===== src/rtl/buffer_unidad_param.sv =====
`default_nettype none
// ============================================================================
//  Module   : buffer_unidad_param
//  Purpose  : Parametrised single-clock line-buffer FIFO with occupancy count,
//             programmable line-length flag, registered read data with a
//             valid strobe, and sticky overflow/underflow flags.
//  Revision : 1.0 - initial release
// ============================================================================
module buffer_unidad_param #(
  parameter  int DATA_WIDTH = 8,
  parameter  int DEPTH      = 8,
  localparam int ADDR_WIDTH = $clog2(DEPTH)
) (
  input  logic                  clk,
  input  logic                  reset,
  input  logic                  sclr,
  input  logic                  enable,
  input  logic [DATA_WIDTH-1:0] data_in,
  input  logic                  write_req,
  input  logic                  read_req,
  input  logic [ADDR_WIDTH:0]   line_len,
  output logic [DATA_WIDTH-1:0] data_out,
  output logic                  data_valid,
  output logic                  fifo_full,
  output logic                  fifo_empty,
  output logic [ADDR_WIDTH:0]   usedw,
  output logic                  line_ready,
  output logic                  overflow,
  output logic                  underflow
);

  localparam logic [ADDR_WIDTH:0] c_depth = (ADDR_WIDTH+1)'(DEPTH);

  logic [DATA_WIDTH-1:0] r_mem [DEPTH];
  logic [ADDR_WIDTH-1:0] r_wr_ptr;
  logic [ADDR_WIDTH-1:0] r_rd_ptr;
  logic [ADDR_WIDTH:0]   r_usedw;
  logic [ADDR_WIDTH:0]   r_line_len;
  logic [DATA_WIDTH-1:0] r_data_out;
  logic                  r_data_valid;
  logic                  r_overflow;
  logic                  r_underflow;

  logic w_full;
  logic w_empty;
  logic w_rd_ok;
  logic w_wr_ok;
  logic w_ovf_evt;
  logic w_udf_evt;

  // Status decode from registered occupancy; accept and error-event decode
  always_comb begin
    w_full    = (r_usedw == c_depth);
    w_empty   = (r_usedw == '0);
    // No write-to-read bypass: an empty FIFO rejects the read even with a
    // same-cycle write. A full FIFO accepts a write only alongside a read.
    w_rd_ok   = enable & read_req & ~w_empty;
    w_wr_ok   = enable & write_req & (~w_full | w_rd_ok);
    w_ovf_evt = enable & write_req & w_full & ~w_rd_ok;
    w_udf_evt = enable & read_req & w_empty;
  end

  // Storage array: not reset, written on every accepted write
  always_ff @(posedge clk) begin
    if (!sclr && w_wr_ok) begin
      r_mem[r_wr_ptr] <= data_in;
    end
  end

  // Pointers, occupancy, read data register and sticky error flags
  always_ff @(posedge clk or negedge reset) begin
    if (!reset) begin
      r_wr_ptr     <= '0;
      r_rd_ptr     <= '0;
      r_usedw      <= '0;
      r_data_out   <= '0;
      r_data_valid <= 1'b0;
      r_overflow   <= 1'b0;
      r_underflow  <= 1'b0;
    end else if (sclr) begin
      r_wr_ptr     <= '0;
      r_rd_ptr     <= '0;
      r_usedw      <= '0;
      r_data_out   <= '0;
      r_data_valid <= 1'b0;
      r_overflow   <= 1'b0;
      r_underflow  <= 1'b0;
    end else begin
      if (w_wr_ok) begin
        r_wr_ptr <= r_wr_ptr + 1'b1;
      end
      if (w_rd_ok) begin
        r_rd_ptr   <= r_rd_ptr + 1'b1;
        r_data_out <= r_mem[r_rd_ptr];
      end
      r_data_valid <= w_rd_ok;
      case ({w_wr_ok, w_rd_ok})
        2'b10:   r_usedw <= r_usedw + 1'b1;
        2'b01:   r_usedw <= r_usedw - 1'b1;
        default: r_usedw <= r_usedw;
      endcase
      if (w_ovf_evt) begin
        r_overflow <= 1'b1;
      end
      if (w_udf_evt) begin
        r_underflow <= 1'b1;
      end
    end
  end

  // Line length is sampled so a new value reaches the compare one cycle later
  always_ff @(posedge clk or negedge reset) begin
    if (!reset) begin
      r_line_len <= '0;
    end else begin
      r_line_len <= line_len;
    end
  end

  assign data_out   = r_data_out;
  assign data_valid = r_data_valid;
  assign usedw      = r_usedw;
  assign fifo_full  = w_full;
  assign fifo_empty = w_empty;
  assign line_ready = (r_line_len != '0) && (r_usedw >= r_line_len);
  assign overflow   = r_overflow;
  assign underflow  = r_underflow;

endmodule
`default_nettype wire


===== config.mk =====
export PLATFORM = ihp-sg13g2
export DESIGN_NAME = buffer_unidad_param
export DESIGN_NICKNAME = d
export VERILOG_FILES = /design/src/rtl/buffer_unidad_param.sv
export SDC_FILE = /design/constraint.sdc
export NUM_CORES = 1
export LEC_CHECK = 0
export ABC_AREA = 1
export BUFFER_PORTS_ARGS = -buffer_cell sg13g2_buf_4
export CORE_MARGIN = 25
export CORE_UTILIZATION = 60
export CTS_BUF_LIST = sg13g2_buf_8
export CTS_CLUSTER_DIAMETER = 40
export DETAILED_ROUTE_END_ITERATION = 7
export GPL_ROUTABILITY_DRIVEN = 0
export PLACE_DENSITY = 0.83
export SETUP_SLACK_MARGIN = 0.2
export SLEW_MARGIN = 20
export SYNTH_ARGS = -nofsm -noshare
export SYNTH_HDL_FRONTEND = slang
export SYNTH_SLANG_ARGS = --single-unit
export TNS_END_PERCENT = 5

===== constraint.sdc =====
create_clock -name clk -period 3.1 [get_ports clk]
set_input_delay 0.62 -clock clk [delete_from_list [all_inputs] [get_ports clk]]
set_output_delay 0.62 -clock clk [all_outputs]
set_load 0.02 [all_outputs]

# --- After elaboration in Yosys (flattened, before gate mapping) ---
# Memory sizes are Yosys's and may differ from the RTL's.
# Index checks and enable logic that the tools add are counted.
classes:
  add_sub_neg: 4
  multipliers: 0
  n_div: 0
  order_cmp: 1
  eq_ne: 3
  n_shift: 0
  n_mux: 15
  n_bitwise: 11
  reduce_logical: 10
ops:
  columns: ["operator", "n"]
  rows:
  - ["2-to-1 mux 8 bit", 2]
  - ["2-to-1 mux 3 bit", 4]
  - ["case mux 4 bit (2 select lines)", 1]
  - ["nonzero test 2 bit", 4]
  - ["bitwise AND 1 bit", 7]
  - ["2-to-1 mux 1 bit", 7]
  - ["adder 3 x 1 -> 3 bit (second input constant)", 2]
  - ["adder 4 x 1 -> 4 bit (second input constant)", 1]
  - ["equality test 4 bit (second input constant)", 1]
  - [">= comparator 4 bit", 1]
  - ["logical NOT 4 bit", 1]
  - ["2-to-1 mux 4 bit", 1]
  - ["nonzero test 4 bit", 1]
  - ["subtractor 4 x 1 -> 4 bit (second input constant)", 1]
  - ["NOT 1 bit", 3]
  - ["nonzero test 3 bit", 1]
  - ["equality test 2 x 1 -> 1 bit (second input constant)", 1]
  - ["equality test 2 bit (second input constant)", 1]
  - ["logical AND 1 bit", 2]
  - ["logical NOT 1 bit", 1]
  - ["bitwise OR 1 bit", 1]
word_totals:
  register_bits: 25
  latchBits: 0
  ramBits: 64
  mem_bits_ro: 0
  input_bits: 18
  out_inout_bits: 18
  word_cells: 53
  memories: 1
mem_list:
  columns: ["memory", "depth", "word_bits", "rd", "rd_ports_with_merged_regs", "write_ports", "line", "source"]
  rows:
  - ["r_mem", 8, 8, 1, 0, 1, "34", "logic [DATA_WIDTH-1:0] r_mem [DEPTH];"]

# --- Logic depth before layout (Yosys ltp) ---
logic_depth:
  depth_word: 8
  depth_mapped: 11
  depth_no_buf: 10

# --- Worst setup path before layout ---
# OpenSTA, ideal clock, no wires.
synth_path:
  path_kind: "register -> output"
  from: "reg r_usedw[1] (netlist: usedw[1])"
  to: "out line_ready"
  t_arrival_ns: 0.830
  t_required_ns: 2.480
  path_slack_ns: 1.650
  path_stages_with_launch: 7
  cell_sequence: "dfrbpq_1 -> inv_1 -> a22oi_1 -> a21oi_1 -> nor4_1 -> nor3_1 -> a21oi_1"
synth_via:
  elab_chain_cells: 2
synth_rtl:
  columns: ["item", "line", "source"]
  rows:
  - ["from (decl)", "37", "logic [ADDR_WIDTH:0] r_usedw;"]
  - ["from (signal assigned)", "98", "2'b10: r_usedw <= r_usedw + 1'b1;"]
  - ["from (signal assigned)", "99", "2'b01: r_usedw <= r_usedw - 1'b1;"]
  - ["from (signal assigned)", "100", "default: r_usedw <= r_usedw;"]
  - [">= comparator 4 bit", "125", "assign line_ready = (r_line_len != '0) && (r_usedw >= r_line_len);"]
  - ["logical AND 1 bit", "125", null]
  - ["to (decl)", "27", "output logic line_ready,"]
# No other way between the ends.

# --- Worst setup path in the final report ---
# Same ends and word-level chain as after synthesis.

==> flow_summary_export.csv <==
group,metric,value,unit
hold_path,hold_path_class,"reg -> reg",
route,num_vias,3571,
layout,n_antenna_cell,0,
timing,setup_tns,0,ns
clock_tree,insertion_delay,0.23,ns
floorplanning,initial_core_util,61.5,%
synthesis,yosys.area.top_type,"dfrbpq_1",
placed_design,numPortBuffers,35,
timing,final-max-slew-violation-count,0,
worst_setup_path,path_class,"reg -> out",
grt,use_metal2,18.5,%
clock_tree,numCtsBuffers,17,
layout,layout_common_cells,"nand2_1, dfrbpq_1, o21ai_1",
clock_tree,cts_sinks,89,
route,ant_nets,0,
floorplanning,num_rows,29,
route,drt_iter0_drc,299,
worst_setup_path,crit_required,2.48,ns
clock_tree,cts_setup_buffers,0,
layout,mostFrequentLayoutCell,"nand2_1",
route,wl_metal2,6800,um
worst_setup_path,worstPathMaxFanout,6,
clock_tree,clkTransAtPathRegs,0.03,ns
power,ir_drop,0.00734,V
worst_setup_path,cp-start-kind,"register",
timing,holdWs,0.286,ns
route,avgRoutedWirePerCell,22.5,um
grt,grt_overflow,0,
synthesis,yosys.area.top_type_share,58.0,%
timing,hold_viol,0,
placed_design,dp.cells,574,
timing,period_share,59.1,%
floorplanning,nWellTaps,0,
layout,fillCellCount,533,
power,p_per_area,321,nW/um^2
layout,area_growth_syn_to_layout,19.6,%
flow_run,maxCapViolations,0,
worst_setup_path,cp_slowest_cell,"dfrbpq_1",
grt,grt_pass1_vias,3439,
clock_tree,cts_root_buf,"buf_8",
timing,period_minus_slack,1.83,ns
clock_tree,cts_tree,"done",
grt,grt_pass1_wl,21600,um
synthesis,ys_seq_area_share,58.0,%
timing,skew,0.00552,ns
route,wl_metal3,5910,um
outcome,failed_checks,"fanout limit",
synthesis,synth_cell_types,24,
floorplanning,die-height,162,um
route,routed_wl,13400,um
timing,fmax,546,MHz
synthesis,synth_cells,461,
power,p_leak,0.256,uW
timing,rsz0062_at_grt,"false",
grt,top_usage_layer,"Metal2",
outcome,run_status,"finished, violations left",
grt,antenna_found_initial,0,
worst_setup_path,end_kind,"primary output",
timing,drv_fanout,1,
placed_design,dp_hpwl,10400,um
route,vias_per_cell,5.97,
floorplanning,design.core.area,12200,um^2
worst_setup_path,cp_cell_sequence,"inv_1 -> a22oi_1 -> a21oi_1 -> nor4_1 -> nor3_1 -> a21oi_1 -> buf_4",
timing,setup_viol,0,
worst_setup_path,arrival,1.21,ns
grt,grt_use_metal4,0.156,%
worst_setup_path,cp_num_buf_inv,2,
route,drc,0,
clock_tree,h-tree-depth,4,
layout,drive_gt1_share,11.4,%
grt,globalRouteTotalUtil,7.24,%
timing,slew_headroom,89.6,%
layout,final_nets,611,
grt,grt_use_metal3,11.2,%
clock_tree,cts_resized,0,
worst_setup_path,cp_common_cell,"a21oi_1",
power,total_power,2880,uW
route,wl_metal4,653,um
floorplanning,die_area,26200,um^2
worst_setup_path,cp_top_family,"flip-flops",
timing,worstMarginPinSlew,0.261,ns
clock_tree,cts_buffer_depth,2,
floorplanning,ios,36,
synthesis,avgSynthCellArea,16.3,um^2
synthesis,synthTopCellsByArea,"dfrbpq_1, o21ai_1, nand2_1",
synthesis,synth_area,7510,um^2
grt,grt_max_degree,17,
clock_tree,holdBufCountCts,0,
synthesis,synth_warnings,1,
route,drt_pass1_iterations,4,
floorplanning,fp.dieW,162,um
layout,final_cells,598,
worst_setup_path,cp_slowest_stage_delay,0.28,ns
synthesis,ys_ff_latch,89,
## sequential cells by signal, summed over array words and instances (netlist names)
signal,flops
r_mem,64
data_out,8
r_line_len,4
usedw,4
r_rd_ptr,3
r_wr_ptr,3
data_valid,1
overflow,1
underflow,1
## area by class of cell
class	count	area, um^2	share of cell area, %
Tie cell	64	464	5.17
Multi-Input combinational cell	315	2770	30.8
Timing Repair Buffer	67	740	8.24
Sequential cell	89	4360	48.5
Clock buffer	17	401	4.46
Clock inverter	7	38.1	0.424
Inverter	39	216	2.40
## synthesized netlist by cell type
cell type	count
nand2_1	90
dfrbpq_1	89
o21ai_1	82
nand3_1	47
inv_1	37
nand2b_1	34
a21oi_1	15
a22oi_1	11
nor2_1	11
nand2_2	9
buf_2	7
buf_1	6
buf_4	4
nor2b_1	3
xnor2_1	3
inv_2	2
nor2_2	2
nor3_1	2
nor3_2	2
a21o_1	1
nand4_1	1
nor4_1	1
nor4_2	1
tiehi	1
## cells by family after synthesis
| family | count (synthesis) | synth area share, % |
|---|---|---|
| buffers and inverters | 56 | 5.07 |
| other | 1 | 0.0966 |
| AND/OR/NAND/NOR | 203 | 22.7 |
| flip-flops | 89 | 58.0 |
| AO/OA/AOI/OAI | 109 | 13.5 |
| XOR/XNOR | 3 | 0.580 |
## worst register-to-register path, delay by kind of cell, from the launching register on
kind | cells | stage delay [ns]
AND/OR/NAND/NOR | 6 | 0.65
buffers and inverters | 2 | 0.29
flip-flops | 1 | 0.28
AO/OA/AOI/OAI | 1 | 0.05
## layer usage
metal / part of all wire [%] / vias up
Metal5: 0.50 / -
Metal4: 4.9 / 13
Metal3: 44 / 134
Metal2: 51 / 1614
Metal1: - / 1810
## path summary, 6_finish.rpt
path | from | to | slack [ns] | cells past startpoint
setup reg to reg | usedw[1] | r_mem[2][1] | 1.70 | 9
max in group asynchronous | reset | r_wr_ptr[0] | 2.02 | 3
min in group asynchronous | reset | overflow | 0.59 | 1
hold reg to reg | r_mem[4][6] | r_mem[4][6] | 0.29 | 2
hold / removal | r_mem[4][6] | r_mem[4][6] | 0.29 | 2
setup / recovery | usedw[1] | line_ready | 1.27 | 7
## stage by stage
stage / util [%] / instance area (um^2) / setup slack (ns)
finish: 73.6 / 8980 / 1.27
global route: 73.6 / 8980 / 1.16
CTS: 73.6 / 8980 / 1.26
detailed placement: 70.0 / 8550 / 1.32
global placement: 70.0 / 8550 / 1.39
floorplan: - / 7970 / 1.65
## where the power goes
part / internal (uW) / total, uW / switching [uW]
combinational: 174 / 410 / 235
sequential: 1730 / 1780 / 57.8
clock: 406 / 688 / 282
total: 2310 / 2880 / 575
No activity file was read; power rests on OpenSTA's default activity.
